File: src/rtl/fetch_unit.sv
// Instruction fetch stage: PC register, next-PC selection, IF/ID pipeline register,
// RUN/HOLD stall tracking and saturating fetch/stall counters.
module fetch_unit #(
    parameter logic [7:0] RESET_PC = 8'h00
) (
    input  logic        clk,
    input  logic        reset,
    output logic [7:0]  i_address,
    input  logic [31:0] instruction,
    input  logic        stall,
    input  logic        flush,
    input  logic        branch_taken,
    input  logic [7:0]  branch_target,
    input  logic        jump,
    input  logic [7:0]  jump_target,
    output logic [31:0] if_id_instruction,
    output logic [7:0]  if_id_pc_plus4,
    output logic        if_id_valid,
    output logic [15:0] fetch_count,
    output logic [15:0] stall_count,
    output logic        in_hold
);

    typedef enum logic {
        RUN  = 1'b0,
        HOLD = 1'b1
    } state_e;

    localparam logic [7:0] RESET_PC_ALIGNED = RESET_PC & 8'hFC;

    state_e      state_q, state_d;
    logic [7:0]  pc_q, pc_d;
    logic [31:0] ifIdInstr_q, ifIdInstr_d;
    logic [7:0]  ifIdPcPlus4_q, ifIdPcPlus4_d;
    logic        ifIdValid_q, ifIdValid_d;
    logic [15:0] fetchCount_q, fetchCount_d;
    logic [15:0] stallCount_q, stallCount_d;
    logic [7:0]  pcPlus4;
    logic        redirect;
    logic        loadValid;

    // A redirect comes from an older instruction, so it beats stall for both PC and IF/ID.
    always_comb begin
        pcPlus4       = pc_q + 8'd4;
        redirect      = branch_taken | jump;
        loadValid     = !redirect && !flush && !stall;
        pc_d          = pcPlus4;
        ifIdInstr_d   = ifIdInstr_q;
        ifIdPcPlus4_d = ifIdPcPlus4_q;
        ifIdValid_d   = ifIdValid_q;
        fetchCount_d  = fetchCount_q;
        stallCount_d  = stallCount_q;
        state_d       = RUN;

        if (branch_taken) begin
            pc_d = branch_target & 8'hFC;
        end else if (jump) begin
            pc_d = jump_target & 8'hFC;
        end else if (stall) begin
            pc_d = pc_q;
        end

        if (redirect || flush) begin
            ifIdInstr_d   = 32'h0;
            ifIdPcPlus4_d = 8'h00;
            ifIdValid_d   = 1'b0;
        end else if (!stall) begin
            ifIdInstr_d   = instruction;
            ifIdPcPlus4_d = pcPlus4;
            ifIdValid_d   = 1'b1;
        end

        if (loadValid && fetchCount_q != 16'hFFFF) begin
            fetchCount_d = fetchCount_q + 16'd1;
        end
        if (state_q == HOLD && stallCount_q != 16'hFFFF) begin
            stallCount_d = stallCount_q + 16'd1;
        end

        if (stall && !redirect) begin
            state_d = HOLD;
        end
    end

    always_ff @(posedge clk) begin
        if (reset) begin
            state_q       <= RUN;
            pc_q          <= RESET_PC_ALIGNED;
            ifIdInstr_q   <= 32'h0;
            ifIdPcPlus4_q <= 8'h00;
            ifIdValid_q   <= 1'b0;
            fetchCount_q  <= 16'h0;
            stallCount_q  <= 16'h0;
        end else begin
            state_q       <= state_d;
            pc_q          <= pc_d;
            ifIdInstr_q   <= ifIdInstr_d;
            ifIdPcPlus4_q <= ifIdPcPlus4_d;
            ifIdValid_q   <= ifIdValid_d;
            fetchCount_q  <= fetchCount_d;
            stallCount_q  <= stallCount_d;
        end
    end

    assign i_address         = pc_q;
    assign if_id_instruction = ifIdInstr_q;
    assign if_id_pc_plus4    = ifIdPcPlus4_q;
    assign if_id_valid       = ifIdValid_q;
    assign fetch_count       = fetchCount_q;
    assign stall_count       = stallCount_q;
    assign in_hold           = (state_q == HOLD);

endmodule

File: config.mk
export PLATFORM = asap7
export DESIGN_NAME = fetch_unit
export DESIGN_NICKNAME = d
export VERILOG_FILES = /design/src/rtl/fetch_unit.sv
export SDC_FILE = /design/constraint.sdc
export NUM_CORES = 1
export LEC_CHECK = 0
export BUFFER_PORTS_ARGS = -buffer_cell BUFx2_ASAP7_75t_R
export CORE_MARGIN = 2
export CORE_UTILIZATION = 54
export CORNER = WC
export CTS_BUF_LIST = BUFx8_ASAP7_75t_R
export DETAILED_ROUTE_END_ITERATION = 12
export GPL_TIMING_DRIVEN = 1
export PLACE_DENSITY = 0.83
export REMOVE_ABC_BUFFERS = 1
export SKIP_CTS_REPAIR_TIMING = 1
export SLEW_MARGIN = 20
export SYNTH_ARGS = -nofsm -noshare
export SYNTH_HDL_FRONTEND = slang
export SYNTH_SLANG_ARGS = --single-unit
File: constraint.sdc
# times in ps, capacitances in fF
create_clock -name clk -period 520 [get_ports clk]
set_clock_uncertainty 10 [all_clocks]
set_input_delay 26 -clock clk [delete_from_list [all_inputs] [get_ports clk]]
set_output_delay 26 -clock clk [all_outputs]
set_load 5 [all_outputs]
Yosys cells after proc, flatten, opt, wreduce, memory -nomap -nowiden
Index checks and enable logic that the tools add are counted.

Equality and inequality tests: 3. Bitwise operators: 1. Reductions and logical operators: 11. Muxes and demuxes: 4. Add/sub/neg operators: 3.

Operators by type and width (count): 16-bit by 1-bit adder with 16-bit output (second input constant) (2); 16-bit != test (second input constant) (2); 8-bit 2-to-1 mux (3); 8-bit by 3-bit adder with 8-bit output (second input constant) (1); 1-bit logical AND (5); 1-bit zero test (3); 3-bit by 1-bit != test with 1-bit output (second input constant) (1); 3-bit OR reduction (1); 2-bit OR reduction (1); 1-bit logical OR (1); 1-bit 2-to-1 mux (1); 1-bit bitwise OR (1).

Logic and storage cells: 30. Bits of input ports: 54. Bits in registers: 82. Output and inout port bits: 82.

Longest topological paths before layout
Gate-level depths: netlist (run 1).

Depth in word-level cells: 5. Gate-level depth with buffers: 7. Gate-level depth less buffers: 4.

Worst setup path after synthesis (run 1)
OpenSTA, ideal clock, no wires.

Path kind: reg-to-reg. From: register fetchCount_q[11] (netlist: fetch_count[11]). To: register fetchCount_q[4] (netlist: fetch_count[4]). Setup slack: 124.7 ps. Data required time: 482.4 ps. Library setup time: 27.6 ps. Cell stages (with the launch flop): 7. Buffers on the path: 2. Period minus slack after synthesis: 395.3 ps. Data arrival time: 357.8 ps. Cells stage by stage: DFFHQNx1 > OR4x1 > BUFx3 > OR4x1 > NAND2x1 > OA211x2 > BUFx2.

Longest elaborated chain between the ends: 2.

RTL lines: start, declared (line 36) `logic [15:0] fetchCount_q, fetchCount_d;`; start signal, assigned (line 100) `fetchCount_q <= fetchCount_d;`; 16-bit != test (line 73) `if (loadValid && fetchCount_q != 16'hFFFF) begin`; 1-bit logical AND (line 73).

No other way between the ends. A chain may end at the register's enable or synchronous reset.

Worst setup path after layout (run 1)
From: register stallCount_q[1] (netlist: stall_count[1]). To: register stallCount_q[13] (netlist: stall_count[13]).

Longest elaborated chain between the ends: 2. Elaborated cells on any way between the ends: 3. Those cells by class: add/sub (1); eq/ne (1); reduce/logical (1).

RTL lines: start, declared (line 37) `logic [15:0] stallCount_q, stallCount_d;`; start signal, assigned (line 101) `stallCount_q <= stallCount_d;`; parallel branches: the longest is 2 deep, another holds 16-bit by 1-bit adder with 16-bit output.

Several ways; the timed one is not identified.

==> results of run 1 <==
-- sequential cells by signal, indices dropped and copies added, names as in the netlist --
signal and flops:
in_hold 1, if_id_instruction 32, stall_count 16, if_id_pc_plus4 6
i_address 6, if_id_valid 1, fetch_count 16
-- final cells by class --
| class | instances | area [um2] |
|---|---|---|
| sequential | 78 | 22.74 |
| tie | 4 | 0.1750 |
| inverter | 94 | 4.112 |
| tap | 76 | 2.216 |
| multi-input combinational | 240 | 26.33 |
| fill | 570 | 38.11 |
| clock inverter | 2 | 0.1021 |
| timing repair buffer | 140 | 10.48 |
| clock buffer | 12 | 2.100 |
-- per-layer routing --
| metal | wire, um | track usage | part of all wire |
|---|---|---|---|
| M4 | 128 | 0.02652 | 0.10 |
| M2 | 468 | 0.1541 | 0.37 |
| M6 | 0 | 0 | 0 |
| M7 | 0 | 0 | 0 |
| M3 | 579 | 0.1334 | 0.46 |
| M5 | 94 | 0.04089 | 0.074 |
-- tightest hold or removal path, cell delays in order --
cell and delay (ps):
BUFx2 39, AOI211x1 24, AOI21x1 15
-- power breakdown --
part | switching, W | internal (W) | total (W)
Sequential | 0.00000193 | 0.000143 | 0.000145
Clock | 0.0000451 | 0.0000616 | 0.000107
Combinational | 0.0000159 | 0.0000151 | 0.0000316
-- metrics by stage --
stage	std cells	setup WS, ps	hold slack (ps)
floorplan	416	101.3	7.322
global placement	625	84.98	61.22
detailed placement	625	79.39	61.49
CTS	639	81.98	-20.15
global route	646	62.78	1.425
finish	646	80.73	0.04652
-- placed cells by master, fill, tap and decap left out, drive strengths merged, types with 2 or more instances in the layout --
cell / netlist / routed
OR3: 18 / 18
AOI211: 3 / 3
INV: 94 / 96
TIELO: 1 / 4
AOI221: 7 / 7
NAND3: 2 / 2
OR2: 41 / 41
AND2: 8 / 8
NOR3: 5 / 5
AO221: 6 / 6
XOR2: 2 / 2
AOI21: 8 / 8
DFFHQN: 78 / 78
AO21: 13 / 13
AND5: 4 / 4
AO22: 2 / 2
OA211: 43 / 43
OR5: 4 / 4
NAND2: 5 / 5
OAI21: 4 / 4
AO31: 3 / 3
AND3: 12 / 12
OR4: 15 / 15
BUF: 73 / 152
AND4: 2 / 2
XNOR2: 3 / 3
NOR2: 16 / 16
OA21: 12 / 12
-- final timing paths --
| kind | endpoint | startpoint | slack (ps) |
|---|---|---|---|
| worst max register to register | stall_count[13] | stall_count[1] | 81 |
| worst min register to register | fetch_count[15] | fetch_count[15] | 73 |
| worst min-delay path | i_address[7] | branch_taken | 0.05 |
| worst max-delay path | stall_count[13] | stall_count[1] | 81 |
-- cell families (layout without fill, tap and decap cells) --
| kind of cell | Yosys count | in the layout | share of synthesized area |
|---|---|---|---|
| AOI/OAI and AO/OA | 103 | 103 | 0.2200 |
| buffers and inverters | 167 | 248 | 0.1644 |
| DFF | 78 | 78 | 0.3869 |
| other | 1 | 4 | 0.0007440 |
| xor gates and xnor gates | 5 | 5 | 0.01364 |
| and+or+nand+nor | 132 | 132 | 0.2143 |
==> summary.md, run 1 <==
| Metric | Value |
|---|---|
| Status | complete, no violations |
| Design Area, Final | 68.26 um2 |
| CTS tree | done |
| RSZ-0062 raised after global routing | no |
| Fin crit share | 0.8448 |
| Vias in the first global route | 4,077 |
| Power per cell area | 4149 nW/um2 |
| Port bufs | 127 |
| Post-layout nets | 621 |
| Cells along the critical path | OR5x1 > NOR2x1 > AND5x1 > AO21x1 |
| H-tree levels | 3 |
| Via density per instance | 6.709 |
| Mean Syn Cell Area | 0.1210 um2 |
| Hold depth | 3 |
| Final Max Tran Viols | 0 |
| Critical path's top delay family | simple AND/OR/NAND/NOR gates |
| Critical Path End Type | register |
| Critical path arrival | 485 ps |
| Fmax | 2.276 GHz |
| Initial Util | 0.5526 |
| Worst-path clk slew | 23 ps |
| Max Cap Viol | 0 |
| Root buf cell | BUFx8 |
| Synth Instances | 486 |
| Clock sink count | 78 |
| DRC viols | 0 |
| Setup crit start kind | register |
| Placement row count | 38 |
| Leak Pwr | 891.9 nW |
| HPWL Detailed | 963 um |
| Post-synth ARST share | 0 |
| Min-Delay Path Class | in2reg |
| Num ports | 136 |
| Worst VDD drop | 2.291 mV |
| Grt total ovfl | 0 |
| First-pass GRT wire length | 2.008 mm |
| Worst path depth | 4 |
| Largest net degree at the start of global routing | 46 |
| Die height | 14.43 um |
| Core Region | 106.4 um2 |
| Largest area contributor in the netlist | DFFHQNx1 |
| Cells on worst reg2reg path | 4 |
| Final setup fails | 0 |
| Worst skew pair latency | 74 ps |
| CP Class | reg2reg |
| Synth cell types | 34 |
| Placer Congestion | 0.5272 |
| WL final | 1.271 mm |
| List of most frequent post-synthesis cells | INVx1, DFFHQNx1, BUFx2 |
| Cell with the most instances after synthesis | INVx1 |
| Synth-to-Final Area Change | 16.12% |
| Initial DRC Count | 83 |
| Mapped cell area | 58.79 um2 |
| Total GRT Usage | 0.07198 |
| Die width | 14.43 um |
| DR vias | 4,334 |
| Largest cells by area after synthesis | DFFHQNx1, OA211x2, BUFx2, INVx1, OR2x2 |
| Yosys warnings | 1 |
| Layout cell share with drive strength beyond 1 | 0.4737 |
| Share of the yosys chip area belonging to registers | 0.3869 |
| CP max-delay cell | OR5x1 |
| Worst-Margin Slew | 176.1 ps |
| Crit path time final | 439.3 ps |
| N_diodes | 0 |
| Total CTS buffers | 9 |
| Power, Total | 0.0002832 W |
| Die area | 208.3 um2 |
| CP required | 566 ps |
| Post-DP Area | 65.29 um2 |
| Fin. Hold Viols | 0 |
| Max transition margin | 0.4496 |
| Slowest Stage Delay on Critical Path | 111 ps |
| First drt pass iteration count | 5 |
| Clock Path Buffers | 2 |
| ANT nets after route | 0 |
| Setup TNS Final | 0 ps |
| Crit-path max FO | 11 |
| Main synth FF type | DFFHQNx1 |
| Worst Path Buf+Inv | 0 |
| Wirelength per Cell | 1.967 um |
| Fin util | 0.6417 |
| Top-area cell type share of the netlist area | 0.3869 |
| FF+latch count, synth | 78 |
Power figures use the tool's default switching activity.
==> run 2: changes to the inputs <==
Settings changed: ABC_AREA from default to 1, CORE_UTILIZATION 54 to 50, PLACE_DENSITY 0.83 to 0.8.
Clock period 520 ps to 400 ps, I/O delays scaled along.
==> summary.md, run 2 <==
| Metric | Value |
|---|---|
| Final Max Tran Viols | 0 (unchanged) |
| Pint | 0.0002795 W (was 0.0002194 W) |
| Die height | 15.35 um (was 14.43 um) |
| Max transition margin | 0.3378 (was 0.4496) |
| Slowest Stage Delay on Critical Path | 85 ps (was 111 ps) |
| HPWL Detailed | 1.128 mm (was 963 um) |
| Max Cap Viol | 0 (unchanged) |
| Mean Syn Cell Area | 0.1171 um2 (was 0.1210 um2) |
| Fmax | 2.615 GHz (was 2.276 GHz) |
| First drt pass iteration count | 4 (was 5) |
| Number of flip-flops under the largest register name | 32 (unchanged) |
| FF+latch count, synth | 78 (unchanged) |
| Most common cell after layout, fill and taps aside | BUFx2 (unchanged) |
| Switch Pwr | 0.00009557 W (was 0.00006295 W) |
| N_diodes | 0 (unchanged) |
| Core Region | 124.9 um2 (was 106.4 um2) |
| First-pass GRT wire length | 2.184 mm (was 2.008 mm) |
| Total CTS buffers | 9 (unchanged) |
| Worst Path Buf+Inv | 2 (was 0) |
| Critical Path End Type | register (unchanged) |
| Fin crit share | 0.9559 (was 0.8448) |
| Most frequent cells in the layout | BUFx2, INVx1, DFFHQNx1 (unchanged) |
| Min-Delay Path Class | in2reg (unchanged) |
| Layout cell share with drive strength beyond 1 | 0.4360 (was 0.4737) |
| Port bufs | 127 (unchanged) |
| Synth Instances | 550 (was 486) |
| Fin. Hold Viols | 0 (unchanged) |
| Clock share of power | 0.366 (was 0.377) |
| Yosys warnings | 1 (unchanged) |
| CP required | 443 ps (was 566 ps) |
| Critical path's top delay family | simple AND/OR/NAND/NOR gates (unchanged) |
| Total GRT Usage | 0.07153 (was 0.07198) |
| Clock Path Buffers | 2 (unchanged) |
| Num ports | 136 (unchanged) |
| Clock sink count | 78 (unchanged) |
| Status | complete, no violations (unchanged) |
| Critical path arrival | 426 ps (was 485 ps) |
| Final setup fails | 0 (unchanged) |
| Vias in the first global route | 4,593 (was 4,077) |
| Die area | 235.7 um2 (was 208.3 um2) |
| Setup crit start kind | register (unchanged) |
| Post-Layout Cell Count | 832 (was 646) |
| Initial DRC Count | 80 (was 83) |
| CTS tree | done (unchanged) |
| Root buf cell | BUFx8 (unchanged) |
| Largest area contributor in the netlist | DFFHQNx1 (unchanged) |
| Largest net degree at the start of global routing | 72 (was 46) |
| Mapped cell area | 64.43 um2 (was 58.79 um2) |
| Crit-path max FO | 7 (was 11) |
| Top-area cell type share of the netlist area | 0.3530 (was 0.3869) |
| ANT nets after route | 0 (unchanged) |
| M2 Wirelength | 527 um (was 468 um) |
| Grt total ovfl | 0 (unchanged) |
| Cells along the critical path | NOR2x1 > NAND2x1 > NOR2x1 > INVx1 > OAI21x1 > BUFx6f > XOR2x2 > NOR2x1 (was OR5x1 > NOR2x1 > AND5x1 > AO21x1) |
| Placer Congestion | 0.5474 (was 0.5272) |
| Cell with the most instances after synthesis | INVx1 (unchanged) |
| DR vias | 4,948 (was 4,334) |
| Wirelength per Cell | 1.725 um (was 1.967 um) |
| Main synth FF type | DFFHQNx1 (unchanged) |
| Largest cells by area after synthesis | DFFHQNx1, NOR2x1, NAND2x1, AOI21x1, AND2x2 (was DFFHQNx1, OA211x2, BUFx2, INVx1, OR2x2) |
| Worst VDD drop | 4.435 mV (was 2.291 mV) |
| Via density per instance | 5.947 (was 6.709) |
| DRC viols | 0 (unchanged) |
| Sw frac | 0.2541 (was 0.2223) |
| Synth-to-Final Area Change | 27.97% (was 16.12%) |
| Initial Util | 0.5157 (was 0.5526) |
| Worst-Margin Slew | 211.9 ps (was 176.1 ps) |
| Die width | 15.35 um (was 14.43 um) |
| Synth cell types | 27 (was 34) |
| H-tree levels | 3 (unchanged) |
| Seq pwr share | 0.498 (was 0.511) |
| Post-synth ARST share | 0 (unchanged) |
| Hold slack | 1.455 ps (was 0.04652 ps) |
| Logic pwr share | 0.135 (was 0.112) |
| Power per cell area | 4562 nW/um2 (was 4149 nW/um2) |
| CP Class | reg2reg (unchanged) |
| Worst skew pair latency | 77 ps (was 74 ps) |
| M3 Wirelength | 697 um (was 579 um) |
| Post-layout nets | 799 (was 621) |
| Crit path time final | 382.3 ps (was 439.3 ps) |
| Placement row count | 41 (was 38) |
| List of most frequent post-synthesis cells | INVx1, DFFHQNx1, NOR2x1 (was INVx1, DFFHQNx1, BUFx2) |
| Post-DP Area | 76.60 um2 (was 65.29 um2) |
| CP max-delay cell | DFFHQNx1 (was OR5x1) |
| Top cell by count, worst path | NOR2x1 |
| Leak Pwr | 1125 nW (was 891.9 nW) |
| Share of the yosys chip area belonging to registers | 0.3530 (was 0.3869) |
| Design Area, Final | 82.45 um2 (was 68.26 um2) |
| RSZ-0062 raised after global routing | yes (was no) |
| Placed cell count | 767 (was 625) |
| M4 WL | 134 um (was 128 um) |
| Worst-path clk slew | 25 ps (was 23 ps) |
| WL final | 1.435 mm (was 1.271 mm) |
==> run 2: per-layer routing <==
| layer | GRT usage | share of wire | vias to the layer above |
|---|---|---|---|
| M1 | - | - | 2068 |
| M2 | 0.1465 | 0.37 | 2553 |
| M3 | 0.1431 | 0.49 | 240 |
| M4 | 0.02659 | 0.093 | 87 |
| M5 | 0.03378 | 0.053 | 0 |
| M6 | 0 | 0 | 0 |
| M7 | 0 | 0 | - |
==> run 2: layout make-up <==
type | instances | area, um2
well taps | 82 | 2.391
flip-flops and latches | 78 | 22.74
inverters | 95 | 4.389
repair buffers | 207 | 15.28
tie cells | 4 | 0.1750
clock inverters | 6 | 0.4374
fillers | 659 | 42.49
multi-input cells | 350 | 35.28
clock buffers | 10 | 1.750
==> run 2: stage by stage <==
stage | setup TNS [ps] | total power (W) | setup WS [ps] | utilization
after floorplan | -2582 | 0.0002230 | -115.9 | -
after global placement | 0 | 0.0002381 | 5.393 | 0.6131
after detailed placement | -3.632 | 0.0002387 | -3.632 | 0.6131
after CTS | -4.096 | 0.0003720 | -4.096 | 0.6306
after global routing | -0.1866 | 0.0003866 | -0.1866 | 0.6599
final | 0 | 0.0003762 | 17.66 | 0.6599
==> run 2: worst paths after layout <==
check,from,endpoint,slack [ps],cells after the start
setup / recovery,stall_count[2],stall_count[0],18,8
hold / removal,jump_target[5],i_address[5],1,4
setup reg to reg,stall_count[2],stall_count[0],18,8
hold reg to reg,stall_count[14],stall_count[14],88,2
==> run 2: cells by family after synthesis <==
kind of cell	Yosys count	synth area share
other cells	1	0.0006789
flops	78	0.3530
buf+inv	121	0.09957
compound gates	125	0.2043
xor+xnor	18	0.04481
simple gates	207	0.2976
==> run 2: power groups by stage <==
stage,Sequential (W),Combinational [W],Clock (W)
2_1_floorplan,0.000194,0.0000295,0
3_3_place_gp,0.000194,0.0000445,0
5_1_grt,0.000187,0.0000534,0.000146
3_5_place_dp,0.000194,0.0000449,0
4_1_cts,0.000187,0.0000451,0.000139
6_report,0.000187,0.0000509,0.000138
==> run 2: worst register-to-register path: stages (launching register included) <==
cell	delay [ps]
DFFHQNx1	85
NOR2x1	31
NAND2x1	36
NOR2x1	30
INVx1	28
OAI21x1	34
BUFx6f	44
XOR2x2	45
NOR2x1	15
==> run 3: changes to the inputs <==
Settings changed: ABC_AREA 1 to default, CORE_UTILIZATION 50 to 49.
==> summary.md, run 3 (synthesis results as in run 1) <==
| Metric | Value |
|---|---|
| M3 Wirelength | 650 um (was 697 um) |
| Setup TNS Final | 0 ps (unchanged) |
| Worst Min Path Start | branch_target[5] (was jump_target[5]) |
| Hold EP | i_address[5] (unchanged) |
| Worst R2R End | fetch_count[12] (was stall_count[0]) |
| Clock Path Buffers | 2 (unchanged) |
| Power per cell area | 5233 nW/um2 (was 4562 nW/um2) |
| M4 WL | 107 um (was 134 um) |
| Min-Delay Path Class | in2reg (unchanged) |
| Largest net degree at the start of global routing | 47 (was 72) |
| Most frequent cells in the layout | BUFx2, INVx1, DFFHQNx1 (unchanged) |
| Max transition margin | 0.5746 (was 0.3378) |
| Total GRT Usage | 0.07101 (was 0.07153) |
| Grt total ovfl | 0 (unchanged) |
| M2 Wirelength | 472 um (was 527 um) |
| Wirelength per Cell | 1.966 um (was 1.725 um) |
| Layout cell share with drive strength beyond 1 | 0.4992 (was 0.4360) |
| Core Region | 114.3 um2 (was 124.9 um2) |
| Number of flip-flops under the largest register name | 32 (unchanged) |
| CP max-delay cell | OR4x1 (was DFFHQNx1) |
| CTS tree | done (unchanged) |
| ANT nets after route | 0 (unchanged) |
| Leak Pwr | 935.6 nW (was 1125 nW) |
| Fmax | 2.623 GHz (was 2.615 GHz) |
| Post-layout nets | 650 (was 799) |
| Die height | 14.95 um (was 15.35 um) |
| Worst-Margin Slew | 136.1 ps (was 211.9 ps) |
| Fin crit share | 0.9530 (was 0.9559) |
| Port bufs | 127 (unchanged) |
| WL final | 1.335 mm (was 1.435 mm) |
| Fin. Hold Viols | 0 (unchanged) |
| Initial Util | 0.5144 (was 0.5157) |
| Final Max Tran Viols | 0 (unchanged) |
| HPWL Detailed | 1.052 mm (was 1.128 mm) |
| CP required | 445 ps (was 443 ps) |
| N_diodes | 0 (unchanged) |
| Die width | 14.95 um (was 15.35 um) |
| Cells along the critical path | OR4x1 > NOR3x1 > BUFx3 > AO31x2 > AND3x1 (was NOR2x1 > NAND2x1 > NOR2x1 > INVx1 > OAI21x1 > BUFx6f > XOR2x2 > NOR2x1) |
| Reg-to-reg slack, setup | 19 ps (was 18 ps) |
| Setup WS post-layout | 18.81 ps (was 17.66 ps) |
| Vias in the first global route | 4,194 (was 4,593) |
| Critical path arrival | 426 ps (about the same) |
| Initial DRC Count | 135 (was 80) |
| Crit-path max FO | 7 (unchanged) |
| Via density per instance | 6.495 (was 5.947) |
| Worst Path Buf+Inv | 1 (was 2) |
| First drt pass iteration count | 4 (unchanged) |
| Status | complete, no violations (unchanged) |
| Worst-path clk slew | 23 ps (was 25 ps) |
| Most common cell after layout, fill and taps aside | BUFx2 (unchanged) |
| Max Cap Viol | 0 (unchanged) |
| CP Class | reg2reg (unchanged) |
| H-tree levels | 3 (unchanged) |
| Slowest Stage Delay on Critical Path | 94 ps (was 85 ps) |
| Final setup fails | 0 (unchanged) |
| Critical Path End Type | register (unchanged) |
| Synth-to-Final Area Change | 19.64% (was 27.97%) |
| Post-place setup slack | 16.54 ps (was -3.632 ps) |
| Worst VDD drop | 4.708 mV (was 4.435 mV) |
| Worst skew pair latency | 75 ps (was 77 ps) |
| Root buf cell | BUFx8 (unchanged) |
| Cells on worst reg2reg path | 5 (was 8) |
| Num ports | 136 (unchanged) |
| Crit path time final | 381.2 ps (was 382.3 ps) |
| RR Startpoint | fetch_count[2] (was stall_count[2]) |
| Critical path's top delay family | simple AND/OR/NAND/NOR gates (unchanged) |
| Setup crit start kind | register (unchanged) |
| Hold slack | 1.513 ps (was 1.455 ps) |
| Hold depth | 4 (unchanged) |
| Fin util | 0.6154 (was 0.6599) |
| Die area | 223.6 um2 (was 235.7 um2) |
| Total CTS buffers | 9 (unchanged) |
| DRC viols | 0 (unchanged) |
| Placer Congestion | 0.5265 (was 0.5474) |
| Placement row count | 39 (was 41) |
| DR vias | 4,410 (was 4,948) |
| RSZ-0062 raised after global routing | no (was yes) |
| Clock sink count | 78 (unchanged) |
| First-pass GRT wire length | 2.116 mm (was 2.184 mm) |
run 3: cell count changes in the layout (fill, tap and decap cells not counted), sizes merged, moves of 6 or more:
| cell | before | now |
|---|---|---|
| NOR2 | 78 | 16 |
| NAND2 | 61 | 5 |
| OA211 | 3 | 43 |
| OR2 | 1 | 41 |
| AND2 | 46 | 8 |
| BUF | 217 | 180 |
| AOI21 | 41 | 8 |
| AO21 | 42 | 13 |
| OR3 | 0 | 18 |
| OAI21 | 21 | 4 |
| OR4 | 0 | 15 |
| XOR2 | 17 | 2 |
| AOI221 | 0 | 7 |
| AO221 | 0 | 6 |
run 3: cell type report:
type,count,area [um2]
fillers,591,43.96
multi-input cells,240,26.33
flip-flops and latches,78,22.74
repair buffers,169,12.47
inverters,94,4.112
well taps,78,2.274
clock buffers,11,1.925
clock inverters,5,0.3062
tie cells,4,0.1750
run 3: how the worst max path moves through the flow:
stage,start,end,cells past startpoint
2_1_floorplan,stall_count[0],stall_count[13],4
3_3_place_gp,fetch_count[2],fetch_count[12],5
3_5_place_dp,fetch_count[2],fetch_count[12],5
4_1_cts,fetch_count[2],fetch_count[12],5
5_1_grt,fetch_count[2],fetch_count[12],5
6_report,fetch_count[2],fetch_count[12],5
run 3: layer usage:
| layer | share of wire | track usage | up-vias |
|---|---|---|---|
| M7 | 0 | 0 | - |
| M6 | 0 | 0 | 0 |
| M5 | 0.079 | 0.03857 | 0 |
| M4 | 0.080 | 0.02441 | 98 |
| M3 | 0.49 | 0.1432 | 262 |
| M2 | 0.35 | 0.1411 | 2264 |
| M1 | - | - | 1786 |
run 3: report_power, final:
part	total, W	switching (W)	internal, W
Clock	0.000138	0.0000626	0.0000758
Combinational	0.0000417	0.0000213	0.0000197
Sequential	0.000188	0.00000237	0.000185
run 3: through the flow:
step            power, W  instances  area, um2
2_1_floorplan  0.0002178        416      53.36
3_3_place_gp   0.0002343        656      67.59
3_5_place_dp   0.0002348        656      67.59
4_1_cts        0.0003687        672      69.82
5_1_grt        0.0003779        679      70.33
6_report       0.0003681        679      70.33
run 3: tightest hold or removal path: cells and delay by family:
| family | cells | cell delay (ps) |
|---|---|---|
| AOI/OAI and AO/OA | 1 | 20 |
| buffers and inverters | 2 | 51 |
| and+or+nand+nor | 1 | 14 |
